This run uses the ASAP7 PDK with modified .lib files. The gates' delay, capacitance and power values were changed, so the results differ from those of the original ASAP7. The other PDK files (.lef, .gds, wire RC) are unchanged.

`src/rtl/fir_filt_tdm.sv`:
```
// Time-multiplexed FIR: CH channels share one coefficient set; one tap per cycle.
// Result TAPS+2 cycles after accept; in_ready low while busy. FIR_SAT_EN enables output clamping.
`timescale 1ns/1ps
module fir_filt_tdm #(
    parameter int SIG_W   = 12,
    parameter int COEF_W  = 18,
    parameter int TAPS    = 16,
    parameter int CH      = 2,
    parameter int ACC_W   = 40,
    parameter int SHIFT_W = 6
) (
    input  logic                      clk,
    input  logic                      rst_n,
    input  logic                      flush,
    input  logic                      coef_wr,
    input  logic [$clog2(TAPS)-1:0]   coef_addr,
    input  logic [COEF_W-1:0]         coef_wdata,
    output logic                      coef_ack,
    output logic [COEF_W-1:0]         coef_rdata,
    input  logic                      shift_wr,
    input  logic [SHIFT_W-1:0]        shift_in,
    output logic [SHIFT_W-1:0]        shift_val,
    input  logic                      in_valid,
    input  logic [CH*SIG_W-1:0]       in_data,
    output logic                      in_ready,
    output logic                      out_valid,
    output logic [CH*SIG_W-1:0]       out_data,
    output logic                      overrun
);
    localparam int AW = $clog2(TAPS);
    localparam int PW = SIG_W + COEF_W;
    localparam logic signed [COEF_W-1:0] COEF_MAX = {1'b0, {(COEF_W-1){1'b1}}};

    generate
        if (ACC_W < SIG_W + COEF_W + $clog2(TAPS)) begin : g_acc_chk
            $fatal(1, "fir_filt_tdm: ACC_W too narrow for SIG_W+COEF_W+clog2(TAPS)");
        end
    endgenerate

    typedef enum logic [1:0] {IDLE, MAC, OUT} state_t;
    state_t state_q, state_d;

    logic [AW-1:0]              k_q;
    logic signed [SIG_W-1:0]    dly_q [CH][TAPS];
    logic signed [COEF_W-1:0]   coef_q [TAPS];
    logic signed [ACC_W-1:0]    acc_q [CH];
    logic signed [PW-1:0]       prod [CH];
    logic [SHIFT_W-1:0]         shift_q, shift_lat_q;
    logic [COEF_W-1:0]          coef_rdata_q;
    logic                       coef_ack_q, out_valid_q, overrun_q;
    logic [CH*SIG_W-1:0]        out_data_q, res_d;
    logic                       accept, coef_take;

    // The ack cycle blocks re-acceptance while the requester is still holding coef_wr.
    assign accept    = in_valid && (state_q == IDLE) && !flush;
    assign coef_take = coef_wr && (state_q == IDLE) && !coef_ack_q;

    function automatic logic signed [ACC_W-1:0] ashr(input logic signed [ACC_W-1:0] a,
                                                     input logic [SHIFT_W-1:0] s);
        if (int'(s) >= ACC_W) return {ACC_W{a[ACC_W-1]}};
        return a >>> s;
    endfunction

    always_comb begin
        state_d = state_q;
        case (state_q)
            IDLE:    if (accept) state_d = MAC;
            MAC:     if (k_q == AW'(TAPS - 1)) state_d = OUT;
            OUT:     state_d = IDLE;
            default: state_d = IDLE;
        endcase
        if (flush) state_d = IDLE;
    end

    always_ff @(posedge clk or negedge rst_n) begin
        if (!rst_n) state_q <= IDLE;
        else        state_q <= state_d;
    end

    always_comb begin
        for (int c = 0; c < CH; c++) begin
            prod[c] = PW'(dly_q[c][k_q]) * PW'(coef_q[k_q]);
        end
    end

`ifdef FIR_SAT_EN
    logic signed [ACC_W-1:0] sh;
`endif

    always_comb begin
        res_d = '0;
`ifdef FIR_SAT_EN
        sh = '0;
`endif
        for (int c = 0; c < CH; c++) begin
`ifdef FIR_SAT_EN
            sh = ashr(acc_q[c], shift_lat_q);
            if ((&sh[ACC_W-1:SIG_W-1]) || !(|sh[ACC_W-1:SIG_W-1]))
                res_d[c*SIG_W +: SIG_W] = sh[SIG_W-1:0];
            else
                res_d[c*SIG_W +: SIG_W] = sh[ACC_W-1] ? {1'b1, {(SIG_W-1){1'b0}}}
                                                      : {1'b0, {(SIG_W-1){1'b1}}};
`else
            res_d[c*SIG_W +: SIG_W] = SIG_W'(ashr(acc_q[c], shift_lat_q));
`endif
        end
    end

    always_ff @(posedge clk or negedge rst_n) begin
        if (!rst_n) begin
            k_q          <= '0;
            shift_q      <= SHIFT_W'(COEF_W - 1);
            shift_lat_q  <= '0;
            coef_rdata_q <= '0;
            coef_ack_q   <= 1'b0;
            out_valid_q  <= 1'b0;
            overrun_q    <= 1'b0;
            out_data_q   <= '0;
            for (int t = 0; t < TAPS; t++) coef_q[t] <= '0;
            coef_q[0] <= COEF_MAX;
            for (int c = 0; c < CH; c++) begin
                acc_q[c] <= '0;
                for (int t = 0; t < TAPS; t++) dly_q[c][t] <= '0;
            end
        end else begin
            if (shift_wr) shift_q <= shift_in;
            if (coef_take) coef_q[coef_addr] <= coef_wdata;
            coef_ack_q   <= coef_take;
            coef_rdata_q <= coef_q[coef_addr];

            if (flush) begin
                k_q         <= '0;
                out_valid_q <= 1'b0;
                overrun_q   <= 1'b0;
                out_data_q  <= '0;
                for (int c = 0; c < CH; c++) begin
                    acc_q[c] <= '0;
                    for (int t = 0; t < TAPS; t++) dly_q[c][t] <= '0;
                end
            end else begin
                out_valid_q <= 1'b0;
                if (in_valid && state_q != IDLE) overrun_q <= 1'b1;
                case (state_q)
                    IDLE: if (in_valid) begin
                        k_q         <= '0;
                        shift_lat_q <= shift_q;
                        for (int c = 0; c < CH; c++) begin
                            acc_q[c] <= '0;
                            for (int t = TAPS - 1; t > 0; t--) dly_q[c][t] <= dly_q[c][t-1];
                            dly_q[c][0] <= in_data[c*SIG_W +: SIG_W];
                        end
                    end
                    MAC: begin
                        k_q <= k_q + 1'b1;
                        for (int c = 0; c < CH; c++) acc_q[c] <= acc_q[c] + ACC_W'(prod[c]);
                    end
                    OUT: begin
                        out_data_q  <= res_d;
                        out_valid_q <= 1'b1;
                    end
                    default: ;
                endcase
            end
        end
    end

    assign in_ready   = (state_q == IDLE);
    assign coef_ack   = coef_ack_q;
    assign coef_rdata = coef_rdata_q;
    assign shift_val  = shift_q;
    assign out_valid  = out_valid_q;
    assign out_data   = out_data_q;
    assign overrun    = overrun_q;
endmodule

```
`config.mk`:
```
export PLATFORM = asap7
export DESIGN_NAME = fir_filt_tdm
export DESIGN_NICKNAME = d
export VERILOG_FILES = /design/src/rtl/fir_filt_tdm.sv
export SDC_FILE = /design/constraint.sdc
export NUM_CORES = 2
export LEC_CHECK = 0
export BUFFER_PORTS_ARGS = -buffer_cell BUFx2_ASAP7_75t_R
export CORE_UTILIZATION = 69
export CORNER = TC
export CTS_BUF_LIST = BUFx4_ASAP7_75t_R BUFx8_ASAP7_75t_R
export CTS_CLUSTER_DIAMETER = 30
export DETAILED_ROUTE_END_ITERATION = 6
export PLACE_DENSITY = 0.9
export SYNTH_ARGS = -nofsm -noshare
export SYNTH_HDL_FRONTEND = slang
export SYNTH_SLANG_ARGS = --single-unit
export TC_NLDM_LIB_FILES = /design/modified/asap7sc7p5t_AO_RVT_TT_nldm_211120.lib /design/modified/asap7sc7p5t_INVBUF_RVT_TT_nldm_220122.lib /design/modified/asap7sc7p5t_OA_RVT_TT_nldm_211120.lib /design/modified/asap7sc7p5t_SIMPLE_RVT_TT_nldm_211120.lib /design/modified/asap7sc7p5t_SEQ_RVT_TT_nldm_220123.lib
```
`constraint.sdc`:
```
# times in ps, capacitances in fF
create_clock -name clk -period 2330 [get_ports clk]
set_input_delay 0 -clock clk [delete_from_list [all_inputs] [get_ports clk]]
set_output_delay 0 -clock clk [all_outputs]
set_load 5 [all_outputs]
```
`asap7_excerpts/config.mk`:
```
# From asap7/config.mk (excerpt)
# A value set with ?= is a default, which the design's own settings replace.
export DONT_USE_CELLS          = *x1p*_ASAP7* *xp*_ASAP7*
export DONT_USE_CELLS          += SDF* ICG*
export MIN_ROUTING_LAYER       ?= M2
export MIN_CLK_ROUTING_LAYER   ?= M4
export MAX_ROUTING_LAYER       ?= M7
```
`asap7_excerpts/tech.lef`:
```
# From asap7/lef/asap7_tech_1x_201209.lef (excerpt)
LAYER M1
  TYPE ROUTING ;
  DIRECTION VERTICAL ;
  PITCH 0.036 ;
  WIDTH 0.018 ;
END M1
LAYER M2
  TYPE ROUTING ;
  DIRECTION HORIZONTAL ;
  WIDTH 0.018 ;
  PITCH 0.045 0.036 ;
END M2
LAYER M3
  TYPE ROUTING ;
  DIRECTION VERTICAL ;
  PITCH 0.036 ;
  WIDTH 0.018 ;
END M3
LAYER M4
  TYPE ROUTING ;
  DIRECTION HORIZONTAL ;
  PITCH 0.048 ;
  WIDTH 0.024 ;
END M4
LAYER M5
  TYPE ROUTING ;
  DIRECTION VERTICAL ;
  PITCH 0.048 ;
  WIDTH 0.024 ;
END M5
LAYER M6
  TYPE ROUTING ;
  DIRECTION HORIZONTAL ;
  PITCH 0.064 ;
  WIDTH 0.032 ;
END M6
LAYER M7
  TYPE ROUTING ;
  DIRECTION VERTICAL ;
  PITCH 0.064 ;
  WIDTH 0.032 ;
  TYPE ROUTING ;
  DIRECTION VERTICAL ;
END M7
# From asap7/lef/asap7sc7p5t_28_R_1x_220121a.lef (excerpt)
SITE asap7sc7p5t
  CLASS CORE ;
  SIZE 0.054 BY 0.270 ;
END asap7sc7p5t
```
`asap7_excerpts/setRC.tcl`:
```
# From asap7/setRC.tcl (excerpt)
# Resistance in kohm and capacitance in fF, per um of wire. Final timing uses extracted values instead.
set_layer_rc -layer M2 -resistance 4.62311E-02 -capacitance 1.84542E-01
set_layer_rc -layer M3 -resistance 3.63251E-02 -capacitance 1.53955E-01
set_layer_rc -layer M4 -resistance 2.03083E-02 -capacitance 1.89434E-01
set_layer_rc -layer M5 -resistance 1.93005E-02 -capacitance 1.71593E-01
set_layer_rc -layer M6 -resistance 1.18619E-02 -capacitance 1.76146E-01
set_layer_rc -layer M7 -resistance 1.25311E-02 -capacitance 1.47030E-01
set_wire_rc -signal -resistance 3.23151E-02 -capacitance 1.73323E-01
set_wire_rc -clock -resistance 5.13971E-02 -capacitance 1.44549E-01
```
`asap7_excerpts/modified/cells.lib`:
```
/* modified .lib: these are not the original PDK's values */
/* Excerpt of the modified library that the flow read. It holds, for a selection of cell families,
   the type with the most total area after synthesis. Some cells of the worst setup path after
   layout are included. Some of that path's arcs have their delay table, with only the index points
   near the path's slews and loads. Of an arc's conditions, only those that set its delay on the
   path are kept. The other tables are samples, cut to their first index points. Units and nominal
   conditions, the same in each file, are given once. Other cells, attributes and tables are
   omitted. */
/* /design/modified/asap7sc7p5t_AO_RVT_TT_nldm_211120.lib (modified) */
library (asap7sc7p5t_AO_RVT_TT_nldm_211120) {
  delay_model : table_lookup;
  capacitive_load_unit (1,ff);
  leakage_power_unit : "1pW";
  time_unit : "1ps";
  voltage_unit : "1V";
  nom_voltage : 0.7;
  lu_table_template (delay_template_7x7_x1) {
    variable_1 : input_net_transition;
    variable_2 : total_output_net_capacitance;
  }
  power_lut_template (power_template_7x7_x1) {
    variable_1 : input_transition_time;
    variable_2 : total_output_net_capacitance;
  }
  cell (AO21x1_ASAP7_75t_R) {
    area : 0.08748;
    leakage_power () {
      value : 128.613;
    }
    pin (Y) {
      direction : output;
      function : "(A1 * A2) + (B)";
      internal_power () {
        related_pin : "B";
        when : "(!A1 * !A2)";
        rise_power (power_template_7x7_x1) {
          index_1 ("5, 10");
          index_2 ("0.72, 1.44, 2.88");
          values ( \
            "0.18294, 0.190278, 0.196285", \
            "0.175411, 0.182334, 0.188562" \
          );
        }
      }
    }
    pin (A1) {
      direction : input;
      capacitance : 0.494862;
    }
    pin (A2) {
      direction : input;
      capacitance : 0.507318;
    }
    pin (B) {
      direction : input;
      capacitance : 0.507956;
    }
  }
  cell (AO22x1_ASAP7_75t_R) {
    area : 0.13122;
    pin (Y) {
      direction : output;
      function : "(A1 * A2) + (B1 * B2)";
      timing () {
        related_pin : "B1";
        timing_sense : positive_unate;
        timing_type : combinational;
        when : "(!A1 * A2 * B2)";
        cell_fall (delay_template_7x7_x1) {
          index_1 ("5, 10, 20");
          index_2 ("0.72, 1.44");
          values ( \
            "27.5092, 31.1852", \
            "29.0069, 32.6796", \
            "32.6915, 36.3675" \
          );
        }
      }
    }
    pin (A1) {
      direction : input;
      capacitance : 0.332225;
    }
    pin (A2) {
      direction : input;
      capacitance : 0.363633;
    }
    pin (B1) {
      direction : input;
      capacitance : 0.353269;
    }
    pin (B2) {
      direction : input;
      capacitance : 0.376863;
    }
  }
}
/* /design/modified/asap7sc7p5t_INVBUF_RVT_TT_nldm_220122.lib (modified) */
library (asap7sc7p5t_INVBUF_RVT_TT_nldm_211120) {
  lu_table_template (delay_template_7x7_x1) {
    variable_1 : input_net_transition;
    variable_2 : total_output_net_capacitance;
  }
  cell (BUFx2_ASAP7_75t_R) {
    area : 0.0729;
    leakage_power () {
      value : 173.261;
    }
    pin (Y) {
      direction : output;
      function : "A";
    }
    pin (A) {
      direction : input;
      capacitance : 0.470166;
    }
  }
  cell (BUFx3_ASAP7_75t_R) {
    area : 0.08748;
    pin (Y) {
      direction : output;
      function : "A";
      timing () {
        related_pin : "A";
        timing_sense : positive_unate;
        timing_type : combinational;
        cell_fall (delay_template_7x7_x1) {
          index_1 ("80, 160, 320");
          index_2 ("23.04, 46.08, 92.16");
          values ( \
            "56.7081, 79.2199, 124.182", \
            "68.293, 90.8361, 135.851", \
            "84.3161, 106.718, 151.409" \
          );
        }
      }
    }
    pin (A) {
      direction : input;
      capacitance : 0.554039;
    }
  }
  cell (INVx1_ASAP7_75t_R) {
    area : 0.04374;
    leakage_power () {
      value : 67.018;
    }
    pin (Y) {
      direction : output;
      function : "!A";
      timing () {
        related_pin : "A";
        timing_sense : negative_unate;
        timing_type : combinational;
        cell_rise (delay_template_7x7_x1) {
          index_1 ("5, 10, 20");
          index_2 ("0.72, 1.44");
          values ( \
            "5.59479, 7.97141", \
            "7.04648, 9.40888", \
            "9.39049, 12.3676" \
          );
        }
      }
    }
    pin (A) {
      direction : input;
      capacitance : 0.595131;
    }
  }
}
/* /design/modified/asap7sc7p5t_OA_RVT_TT_nldm_211120.lib (modified) */
library (asap7sc7p5t_OA_RVT_TT_nldm_211120) {
  lu_table_template (delay_template_7x7_x1) {
    variable_1 : input_net_transition;
    variable_2 : total_output_net_capacitance;
  }
  cell (OA211x2_ASAP7_75t_R) {
    area : 0.11664;
    leakage_power () {
      value : 152.108;
    }
    pin (Y) {
      direction : output;
      function : "(A1 * B * C) + (A2 * B * C)";
    }
    pin (A1) {
      direction : input;
      capacitance : 0.409997;
    }
    pin (A2) {
      direction : input;
      capacitance : 0.434203;
    }
    pin (B) {
      direction : input;
      capacitance : 0.330802;
    }
    pin (C) {
      direction : input;
      capacitance : 0.339741;
    }
  }
  cell (OAI22x1_ASAP7_75t_R) {
    area : 0.1458;
    pin (Y) {
      direction : output;
      function : "(!A1 * !A2) + (!B1 * !B2)";
      timing () {
        related_pin : "B2";
        timing_sense : negative_unate;
        timing_type : combinational;
        when : "(A1 * A2 * !B1)";
        cell_rise (delay_template_7x7_x1) {
          index_1 ("10, 20");
          index_2 ("0.72, 1.44");
          values ( \
            "10.3602, 12.5515", \
            "12.8518, 15.0592" \
          );
        }
      }
    }
    pin (A1) {
      direction : input;
      capacitance : 0.899027;
    }
    pin (A2) {
      direction : input;
      capacitance : 1.01489;
    }
    pin (B1) {
      direction : input;
      capacitance : 0.822148;
    }
    pin (B2) {
      direction : input;
      capacitance : 0.942304;
    }
  }
}
/* /design/modified/asap7sc7p5t_SIMPLE_RVT_TT_nldm_211120.lib (modified) */
library (asap7sc7p5t_SIMPLE_RVT_TT_nldm_211120) {
  lu_table_template (delay_template_7x7_x1) {
    variable_1 : input_net_transition;
    variable_2 : total_output_net_capacitance;
  }
  power_lut_template (power_template_7x7_x1) {
    variable_1 : input_transition_time;
    variable_2 : total_output_net_capacitance;
  }
  cell (AND2x2_ASAP7_75t_R) {
    area : 0.08748;
    leakage_power () {
      value : 185.735;
    }
    pin (Y) {
      direction : output;
      function : "(A * B)";
      timing () {
        related_pin : "A";
        timing_sense : positive_unate;
        timing_type : combinational;
        cell_fall (delay_template_7x7_x1) {
          index_1 ("10, 20, 40, 80, 160, 320");
          index_2 ("1.44, 2.88");
          values ( \
            "25.4183, 29.1958", \
            "29.7409, 33.3819", \
            "37.5104, 41.2562", \
            "49.1512, 53.1733", \
            "65.5487, 70.0004", \
            "88.1651, 93.2596" \
          );
        }
      }
    }
    pin (A) {
      direction : input;
      capacitance : 0.497826;
    }
    pin (B) {
      direction : input;
      capacitance : 0.542112;
    }
  }
  cell (FAx1_ASAP7_75t_R) {
    area : 0.20412;
    leakage_power () {
      value : 237.652;
    }
    pin (CON) {
      direction : output;
      function : "(!A * !B) + (!A * !CI) + (!B * !CI)";
      internal_power () {
        related_pin : "CI";
        when : "(!A * B)";
        rise_power (power_template_7x7_x1) {
          index_1 ("5, 10, 20");
          index_2 ("0.72, 1.44");
          values ( \
            "0.37076, 0.3722", \
            "0.368137, 0.369405", \
            "0.360135, 0.363979" \
          );
        }
      }
    }
    pin (SN) {
      direction : output;
      function : "(A * B * !CI) + (A * !B * CI) + (!A * B * CI) + (!A * !B * !CI)";
      timing () {
        related_pin : "B";
        timing_sense : non_unate;
        timing_type : combinational;
        cell_fall (delay_template_7x7_x1) {
          index_1 ("20, 40, 80");
          index_2 ("1.44, 2.88, 5.76, 11.52");
          values ( \
            "61.7163, 91.9062, 152.089, 271.47", \
            "68.4468, 98.6545, 158.616, 277.778", \
            "82.3028, 113.827, 173.579, 292.548" \
          );
        }
      }
    }
    pin (A) {
      direction : input;
      capacitance : 2.15581;
    }
    pin (B) {
      direction : input;
      capacitance : 2.35612;
    }
    pin (CI) {
      direction : input;
      capacitance : 1.76346;
    }
  }
  cell (NAND2x1_ASAP7_75t_R) {
    area : 0.08748;
    leakage_power () {
      value : 124.993;
    }
    pin (Y) {
      direction : output;
      function : "(!A) + (!B)";
      timing () {
        related_pin : "B";
        timing_sense : negative_unate;
        timing_type : combinational;
        cell_rise (delay_template_7x7_x1) {
          index_1 ("10, 20, 40, 80");
          index_2 ("0.72, 1.44, 2.88, 5.76, 11.52");
          values ( \
            "10.162, 13.1686, 19.0423, 30.5922, 53.3917", \
            "13.3084, 16.7799, 22.6515, 34.1504, 57.0868", \
            "17.7759, 22.5123, 29.8862, 41.8162, 64.6018", \
            "24.1527, 30.6965, 40.686, 55.8825, 79.3889" \
          );
        }
      }
    }
    pin (A) {
      direction : input;
      capacitance : 0.891165;
    }
    pin (B) {
      direction : input;
      capacitance : 0.891298;
    }
  }
  cell (NOR2x1_ASAP7_75t_R) {
    area : 0.08748;
    leakage_power () {
      value : 71.3946;
    }
    pin (Y) {
      direction : output;
      function : "(!A * !B)";
      timing () {
        related_pin : "A";
        timing_sense : negative_unate;
        timing_type : combinational;
        cell_rise (delay_template_7x7_x1) {
          index_1 ("5, 10, 20");
          index_2 ("0.72, 1.44, 2.88");
          values ( \
            "7.02708, 9.15136, 13.3362", \
            "8.16553, 10.3066, 14.5132", \
            "9.97305, 12.3555, 16.5847" \
          );
        }
      }
    }
    pin (A) {
      direction : input;
      capacitance : 1.13154;
    }
    pin (B) {
      direction : input;
      capacitance : 1.14941;
    }
  }
  cell (OR3x1_ASAP7_75t_R) {
    area : 0.08748;
    leakage_power () {
      value : 133.362;
    }
    pin (Y) {
      direction : output;
      function : "(A) + (B) + (C)";
      timing () {
        related_pin : "C";
        timing_sense : positive_unate;
        timing_type : combinational;
        cell_fall (delay_template_7x7_x1) {
          index_1 ("10, 20");
          index_2 ("1.44, 2.88");
          values ( \
            "32.6708, 38.621", \
            "34.7543, 40.6799" \
          );
        }
      }
    }
    pin (A) {
      direction : input;
      capacitance : 0.538273;
    }
    pin (B) {
      direction : input;
      capacitance : 0.503286;
    }
    pin (C) {
      direction : input;
      capacitance : 0.503547;
    }
  }
  cell (TIEHIx1_ASAP7_75t_R) {
    area : 0.04374;
    leakage_power () {
      value : 1.29771;
    }
    pin (H) {
      direction : output;
      function : "1";
    }
  }
  cell (XNOR2x2_ASAP7_75t_R) {
    area : 0.16038;
    leakage_power () {
      value : 267.287;
    }
    pin (Y) {
      direction : output;
      function : "(A * B) + (!A * !B)";
      timing () {
        related_pin : "A";
        timing_sense : negative_unate;
        timing_type : combinational;
        when : "!B";
        cell_fall (delay_template_7x7_x1) {
          index_1 ("10, 20");
          index_2 ("1.44, 2.88");
          values ( \
            "34.3701, 37.8922", \
            "37.383, 40.8903" \
          );
        }
      }
    }
    pin (A) {
      direction : input;
      capacitance : 1.02129;
    }
    pin (B) {
      direction : input;
      capacitance : 0.987365;
    }
  }
}
/* /design/modified/asap7sc7p5t_SEQ_RVT_TT_nldm_220123.lib (modified) */
library (asap7sc7p5t_SEQ_RVT_TT_nldm_220123) {
  lu_table_template (delay_template_7x7) {
    variable_1 : input_net_transition;
    variable_2 : total_output_net_capacitance;
  }
  power_lut_template (passive_power_template_7x1) {
    variable_1 : input_transition_time;
  }
  cell (DFFASRHQNx1_ASAP7_75t_R) {
    area : 0.37908;
    leakage_power () {
      value : 481.887;
    }
    pin (QN) {
      direction : output;
      function : "IQN";
      timing () {
        related_pin : "CLK";
        timing_sense : non_unate;
        timing_type : rising_edge;
        cell_fall (delay_template_7x7) {
          index_1 ("10, 20, 40");
          index_2 ("1.44, 2.88, 5.76");
          values ( \
            "70.6323, 81.3556, 97.2019", \
            "74.5959, 85.3213, 101.17", \
            "81.2806, 92.0092, 107.863" \
          );
        }
      }
    }
    pin (CLK) {
      direction : input;
      capacitance : 0.430496;
      internal_power () {
        when : "(!D * !RESETN * !SETN * !QN)";
        rise_power (passive_power_template_7x1) {
          index_1 ("5, 10, 20");
          values ( \
            "0.411202, 0.406726, 0.399211" \
          );
        }
      }
    }
    pin (D) {
      direction : input;
      capacitance : 0.522361;
    }
    pin (RESETN) {
      direction : input;
      capacitance : 0.688005;
    }
    pin (SETN) {
      direction : input;
      capacitance : 1.00389;
    }
    ff (IQN,IQNN) {
      clear : "!SETN";
      clocked_on : "CLK";
      next_state : "!D";
      preset : "!RESETN";
    }
  }
}
```
Results with the modified .lib:
======== The excerpt's cells in the synthesized netlist ========
cells by type
  cell type         number  total area (um2)
  DFFASRHQNx1       815     308.950
  FAx1              436     88.996
  AO21x1            731     63.948
  OA211x2           529     61.703
  NAND2x1           676     59.136
  OAI22x1           352     51.322
  AND2x2            517     45.227
  INVx1             1,029   45.008
  BUFx2             566     41.261
  NOR2x1            457     39.978
  XNOR2x2           235     37.689
  AO22x1            123     16.140
  OR3x1             183     16.009
  BUFx3             18      1.575
  TIEHIx1           1       0.044
  other types (36)  936     109.773
  total             7,604   986.760

======== Worst setup path after layout, arc by arc ========
With extracted wires. A load is pins plus wire; the timer also models wire resistance, so a delay can differ from the table's value at that load.
start of the path
  path kind ............................... reg-to-reg
  clock arrival at the launching flip-flop .. 90.1 ps
arc by arc
  cell type         arc        edge in and out  wire delay to the input (ps)  input slew (ps)  output load (fF)  arc delay (ps)
  DFFASRHQNx1       CLK to QN  rise to fall     0.0                           15.9             5.33              96.9
  BUFx6f            A to Y     fall to fall     0.4                           65.8             121.59            47.2
  BUFx3             A to Y     fall to fall     87.0                          285.8            59.57             97.0
  AND2x2            A to Y     fall to fall     34.9                          177.7            0.72              65.8
  AO21x1            B to Y     fall to fall     0.1                           15.8             0.69              26.0
  AO22x1            B1 to Y    fall to fall     0.1                           14.9             0.54              29.9
  OR3x1             C to Y     fall to fall     0.0                           11.7             2.34              36.6
  NAND2x1           B to Y     fall to rise     0.3                           25.6             0.87              15.3
  BUFx3             A to Y     rise to rise     0.1                           19.0             22.63             40.0
  XNOR2x2           B to Y     rise to rise     9.3                           74.3             1.71              39.4
  XNOR2x2           B to Y     rise to fall     0.1                           14.7             1.27              35.3
  NAND2x1           B to Y     fall to rise     0.1                           14.2             8.48              42.5
  [... 6 more ...]  --         --               --                            --               --                --
  FAx1              B to SN    rise to fall     0.2                           26.4             4.29              121.8
  XNOR2x2           B to Y     fall to rise     0.5                           143.1            2.52              52.5
  XNOR2x2           A to Y     rise to fall     0.2                           19.8             2.78              40.5
  AND2x2            A to Y     fall to fall     0.3                           16.3             1.78              29.0
  AND2x2            A to Y     fall to fall     0.1                           13.1             1.06              25.8
  AND2x2            A to Y     fall to fall     0.1                           10.1             1.68              26.1
  AO221x1           B2 to Y    fall to fall     0.1                           12.7             1.00              34.3
  AO31x2            B to Y     fall to fall     0.1                           15.6             2.96              29.0
  AND2x2            B to Y     fall to fall     0.3                           16.2             0.62              24.8
  AO21x1            A2 to Y    fall to fall     0.1                           8.5              1.00              23.4
  XNOR2x2           B to Y     fall to fall     0.1                           13.0             1.25              26.8
  OAI22x1           B2 to Y    fall to rise     0.1                           11.1             0.82              10.9
at the end point
  arrival ................................. 1,696.7 ps
  data required time ...................... 2,394.5 ps
  setup slack ............................. 697.8 ps

Results with the modified .lib:
==> impl_results.html <==
<table>
<tr><th>Metric</th><th>Value</th></tr>
<tr><th colspan="2">Outcome</th></tr>
<tr><td>Outcome</td><td>completed</td></tr>
<tr><th colspan="2">STA</th></tr>
<tr><td>Final clock skew</td><td>13.0 ps</td></tr>
<tr><td>Final total negative setup slack</td><td>0 ps</td></tr>
<tr><td>Hold Fails Final Rpt</td><td>0</td></tr>
<tr><td>Setup repair after global routing missed its margin</td><td>false</td></tr>
<tr><td>FMAX</td><td>613 MHz</td></tr>
<tr><td>Final min period</td><td>1632 ps</td></tr>
<tr><td>Period utilization</td><td>70.1%</td></tr>
<tr><td>Final setup violating endpoints</td><td>0</td></tr>
<tr><td>Max_slew headroom</td><td>approximately 2.1%</td></tr>
<tr><td>Pins over their slew limit</td><td>0</td></tr>
<tr><td>Measured slew at the worst slew-check pin</td><td>313 ps</td></tr>
<tr><th colspan="2">Routing</th></tr>
<tr><td>First DRT Iteration DRCs</td><td>2686</td></tr>
<tr><td>Vias per Instance</td><td>8.36</td></tr>
<tr><td>WL M3</td><td>~12000 um</td></tr>
<tr><td>Number of iterations in the first detailed-routing pass</td><td>7</td></tr>
<tr><td>Routed wire length</td><td>23600 um</td></tr>
<tr><td>Routed wire length on M4</td><td>4440 um</td></tr>
<tr><td>M2 wire length</td><td>about 6000 um</td></tr>
<tr><td>Vias</td><td>~74000</td></tr>
<tr><td>Detail-routed net length per standard cell</td><td>~2.7 um</td></tr>
<tr><td>Detail Route Antenna Nets</td><td>0</td></tr>
<tr><td>DRC violation count after routing</td><td>0</td></tr>
<tr><th colspan="2">Logic synthesis</th></tr>
<tr><td>Mean Syn Cell Area</td><td>0.130 um^2</td></tr>
<tr><td>Largest cells by area after synthesis</td><td>DFFASRHQNx1_ASAP7_75t_R (31%), FAx1_ASAP7_75t_R (9.0%), AO21x1_ASAP7_75t_R (6.5%)</td></tr>
<tr><td>Unique masters post-synth</td><td>51</td></tr>
<tr><td>Share of synthesized flip-flops with an asynchronous set or reset</td><td>100%</td></tr>
<tr><td>Area leader, netlist</td><td>DFFASRHQNx1_ASAP7_75t_R</td></tr>
<tr><td>Number of warnings issued by yosys</td><td>1</td></tr>
<tr><td>Most instantiated flip-flop cell in the synthesis netlist</td><td>DFFASRHQNx1_ASAP7_75t_R</td></tr>
<tr><td>Yosys top cell area share</td><td>between 30% and 40%</td></tr>
<tr><td>Number of cells produced by synthesis</td><td>7604</td></tr>
<tr><td>Share of synthesized area occupied by flip-flops and latches</td><td>a little under a third</td></tr>
<tr><td>Register bit total from synthesis</td><td>815</td></tr>
<tr><td>Summed instance area of the synthesized netlist</td><td>987 um^2</td></tr>
<tr><th colspan="2">Clock network</th></tr>
<tr><td>CTS H-tree depth</td><td>3</td></tr>
<tr><td>Number of clock buffers inserted by TritonCTS</td><td>105</td></tr>
<tr><td>Root Driver</td><td>BUFx8_ASAP7_75t_R</td></tr>
<tr><td>Clock net sink count</td><td>815</td></tr>
<tr><td>CTS tree</td><td>built</td></tr>
<tr><td>Insertion delay to the later sink of the worst-skew pair</td><td>97 ps</td></tr>
<tr><td>Clock-pin slew on the worst setup and hold paths</td><td>16 ps</td></tr>
<tr><td>Maximum clock insertion buffer count</td><td>3</td></tr>
<tr><th colspan="2">Final layout</th></tr>
<tr><td>Sequential cell area</td><td>roughly 300 um^2</td></tr>
<tr><td>Number of diodes</td><td>0</td></tr>
<tr><td>Most common library cell in the layout ignoring fill and taps</td><td>INVx1_ASAP7_75t_R</td></tr>
<tr><td>Final #Nets</td><td>8949</td></tr>
<tr><td>Non-filler instance count after layout</td><td>8879</td></tr>
<tr><td>Fraction of layout cells with a size suffix above 1</td><td>approximately 29%</td></tr>
<tr><td>Post-route standard cell area excluding fillers</td><td>1060 um^2</td></tr>
<tr><td>Area of the multi-input gates</td><td>between 500 and 600 um^2</td></tr>
<tr><td>Most used cells in the layout excluding fill and tap cells</td><td>INVx1_ASAP7_75t_R (1027), DFFASRHQNx1_ASAP7_75t_R (815), TIEHIx1_ASAP7_75t_R (815), AO21x1_ASAP7_75t_R (729), NAND2x1_ASAP7_75t_R (676)</td></tr>
<tr><td>Fillers</td><td>6033</td></tr>
<tr><td>Relative area change from synthesis to final layout</td><td>7.11%</td></tr>
<tr><th colspan="2">Power</th></tr>
<tr><td>Leakage power</td><td>921 nW</td></tr>
<tr><td>Switching power as a share of total power</td><td>a little over a third</td></tr>
<tr><td>Part of the total power dissipated in sequential elements</td><td>~15%</td></tr>
<tr><td>Part of the power in combinational logic</td><td>around three quarters</td></tr>
<tr><td>Part of the total power dissipated in the clock network</td><td>8.7%</td></tr>
<tr><td>Internal power</td><td>0.00281 W</td></tr>
<tr><td>Power per standard cell area</td><td>4170 nW/um^2</td></tr>
<tr><td>Net switching power of the design</td><td>between 0.0015 and 0.002 W</td></tr>
<tr><td>Worst IR drop on VDD</td><td>0.00459 V</td></tr>
<tr><th colspan="2">Worst setup path</th></tr>
<tr><td>Setup crit start kind</td><td>register</td></tr>
<tr><td>CP max-delay cell</td><td>FAx1_ASAP7_75t_R</td></tr>
<tr><td>Worst Setup Path Type</td><td>register to register</td></tr>
<tr><td>Required time at the worst-slack endpoint</td><td>2395 ps</td></tr>
<tr><td>CP max FO</td><td>around 150</td></tr>
<tr><td>Slowest stage delay, CP</td><td>187 ps</td></tr>
<tr><td>Worst Setup End Kind</td><td>register</td></tr>
<tr><td>Data arrival time at the worst-slack endpoint</td><td>about 1700 ps</td></tr>
<tr><th colspan="2">GRT</th></tr>
<tr><td>Aggregate global-route resource usage</td><td>17.8%</td></tr>
<tr><td>Vias in the first global route</td><td>about 67000</td></tr>
<tr><td>Global-route wire length before repair</td><td>36500 um</td></tr>
<tr><td>Congestion Overflow GR</td><td>0</td></tr>
<tr><td>Largest net degree at the start of global routing</td><td>154</td></tr>
<tr><th colspan="2">Placement</th></tr>
<tr><td>Routability Congestion</td><td>0.614</td></tr>
<tr><td>Post-placement cell count</td><td>8364</td></tr>
<tr><td>Detailed-placement wirelength estimate</td><td>between 15000 and 20000 um</td></tr>
<tr><td># port buffers</td><td>109</td></tr>
<tr><td>Cell area after placement</td><td>1000 um^2</td></tr>
<tr><th colspan="2">Floorplanning</th></tr>
<tr><td>Chip height</td><td>39.8 um</td></tr>
<tr><td>Die area</td><td>1590 um^2</td></tr>
<tr><td>CORE AREA</td><td>1420 um^2</td></tr>
<tr><td>Starting utilization of the core area</td><td>a little over two thirds</td></tr>
<tr><td>Number of top-level design ports</td><td>110</td></tr>
<tr><td>Row Count</td><td>between 100 and 150</td></tr>
<tr><td>Die span in x</td><td>between 30 and 40 um</td></tr>
<tr><th colspan="2">Job</th></tr>
<tr><td>Max-cap violation count</td><td>0</td></tr>
<tr><th colspan="2">Hold path</th></tr>
<tr><td>Hold crit path type</td><td>primary input to register</td></tr>
</table>
[cells in the mapped netlist, types with 2 or more instances]
cell type,instances
OA211x2_ASAP7_75t_R,529
OR3x1_ASAP7_75t_R,183
OA22x2_ASAP7_75t_R,7
OR2x2_ASAP7_75t_R,99
OR5x1_ASAP7_75t_R,6
OAI21x1_ASAP7_75t_R,45
FAx1_ASAP7_75t_R,436
AO211x2_ASAP7_75t_R,11
NAND2x1_ASAP7_75t_R,676
INVx2_ASAP7_75t_R,3
XOR2x2_ASAP7_75t_R,96
OA31x2_ASAP7_75t_R,4
AO33x2_ASAP7_75t_R,4
AO21x1_ASAP7_75t_R,731
AOI221x1_ASAP7_75t_R,3
AO221x1_ASAP7_75t_R,15
OA21x2_ASAP7_75t_R,219
AOI21x1_ASAP7_75t_R,82
XNOR2x2_ASAP7_75t_R,235
OAI22x1_ASAP7_75t_R,352
NOR2x1_ASAP7_75t_R,457
AND5x1_ASAP7_75t_R,8
DFFASRHQNx1_ASAP7_75t_R,815
BUFx6f_ASAP7_75t_R,6
AO32x1_ASAP7_75t_R,27
AOI22x1_ASAP7_75t_R,6
OR4x1_ASAP7_75t_R,42
NOR3x1_ASAP7_75t_R,11
AOI211x1_ASAP7_75t_R,15
AO22x1_ASAP7_75t_R,123
NAND3x1_ASAP7_75t_R,13
BUFx3_ASAP7_75t_R,18
AO31x2_ASAP7_75t_R,4
BUFx4f_ASAP7_75t_R,4
AND2x2_ASAP7_75t_R,517
BUFx12f_ASAP7_75t_R,3
AO22x2_ASAP7_75t_R,3
AND4x1_ASAP7_75t_R,20
MAJx2_ASAP7_75t_R,47
XNOR2x1_ASAP7_75t_R,3
AND3x1_ASAP7_75t_R,122
INVx1_ASAP7_75t_R,1029
BUFx2_ASAP7_75t_R,566
AO21x2_ASAP7_75t_R,2
[through the flow]
| step | utilization, % | power (W) | hold WS, ps | setup WS (ps) |
|---|---|---|---|---|
| global route | 74.6 | 0.00452 | 8.02 | 688 |
| global placement | 70.9 | 0.00394 | 0.678 | 812 |
| detailed placement | 70.9 | 0.00399 | -5.38 | 784 |
| floorplan | - | 0.00380 | -31.5 | 905 |
| finish | 74.6 | 0.00441 | 11.6 | 698 |
| CTS | 74.6 | 0.00438 | 0.0285 | 781 |
[path summary, 6_finish.rpt]
check / startpoint / endpoint / slack [ps] / cells past startpoint
worst min-delay path: in_valid / overrun / 12 / 8
worst max register to register: k_q[0] / acc_q[32] / 698 / 28
worst min register to register: dly_q[179] / dly_q[167] / 57 / 1
max in group asynchronous: rst_n / coef_q[117] / 1992 / 9
worst max-delay path: k_q[0] / acc_q[32] / 698 / 28
min in group asynchronous: rst_n / coef_q[104] / 13 / 6
[final cells by class]
class,count,area share [%]
sequential,815,29.2
clock buffer,165,2.43
multi-input combinational,5159,55.6
tie,815,3.37
clock inverter,18,0.211
inverter,1032,4.28
timing repair buffer,527,3.92
tap,348,0.960
[registers in the layout, summed over array words and instances (netlist names)]
register	cells
overrun	1
out_valid	1
coef_q	288
dly_q	384
k_q	4
shift_lat_q	6
shift_val	6
out_data	24
coef_rdata	18
coef_ack	1
acc_q	80
state_q	2
[logic make-up after synthesis]
logic type / share of synthesized area (%)
fa+ha+maj: 9.64
flops: 31.3
xor+xnor: 5.43
simple gates: 19.5
buf+inv: 9.14
compound gates: 25.0
other cells: 0.00443
[repair_timing]
| item | 4_1_cts | 5_1_grt |
|---|---|---|
| setup buffers | 0 | 0 |
| hold endpoints to repair | 727 | 0 |
| hold buffers | 330 | 0 |
[critical path: cells and delay by family, from the launching register on]
| family | cells | cell delay, ps |
|---|---|---|
| xor gates and xnor gates | 5 | 195 |
| adders and majority gates | 4 | 530 |
| buffers and inverters | 5 | 230 |
| DFF | 1 | 97 |
| and+or+nand+nor | 8 | 266 |
| AOI/OAI and AO/OA | 6 | 153 |
[per-layer routing]
layer	global-route usage [%]	part of all wire (%)	up-vias
M3	38.4	52	8072
M5	3.87	3.3	21
M1	-	-	25200
M2	39.6	25	40200
M4	5.26	19	729
M7	0.144	0.097	-
M6	0	0.064	9
[power groups by stage]
stage	Combinational, W	Clock (W)	Sequential (W)
3_5_place_dp	0.00332	0	0.000672
2_1_floorplan	0.00314	0	0.000662
4_1_cts	0.00334	0.000376	0.000663
3_3_place_gp	0.00327	0	0.000671
6_report	0.00336	0.000381	0.000664
5_1_grt	0.00346	0.000394	0.000668
(Power assumes the default switching activity.)
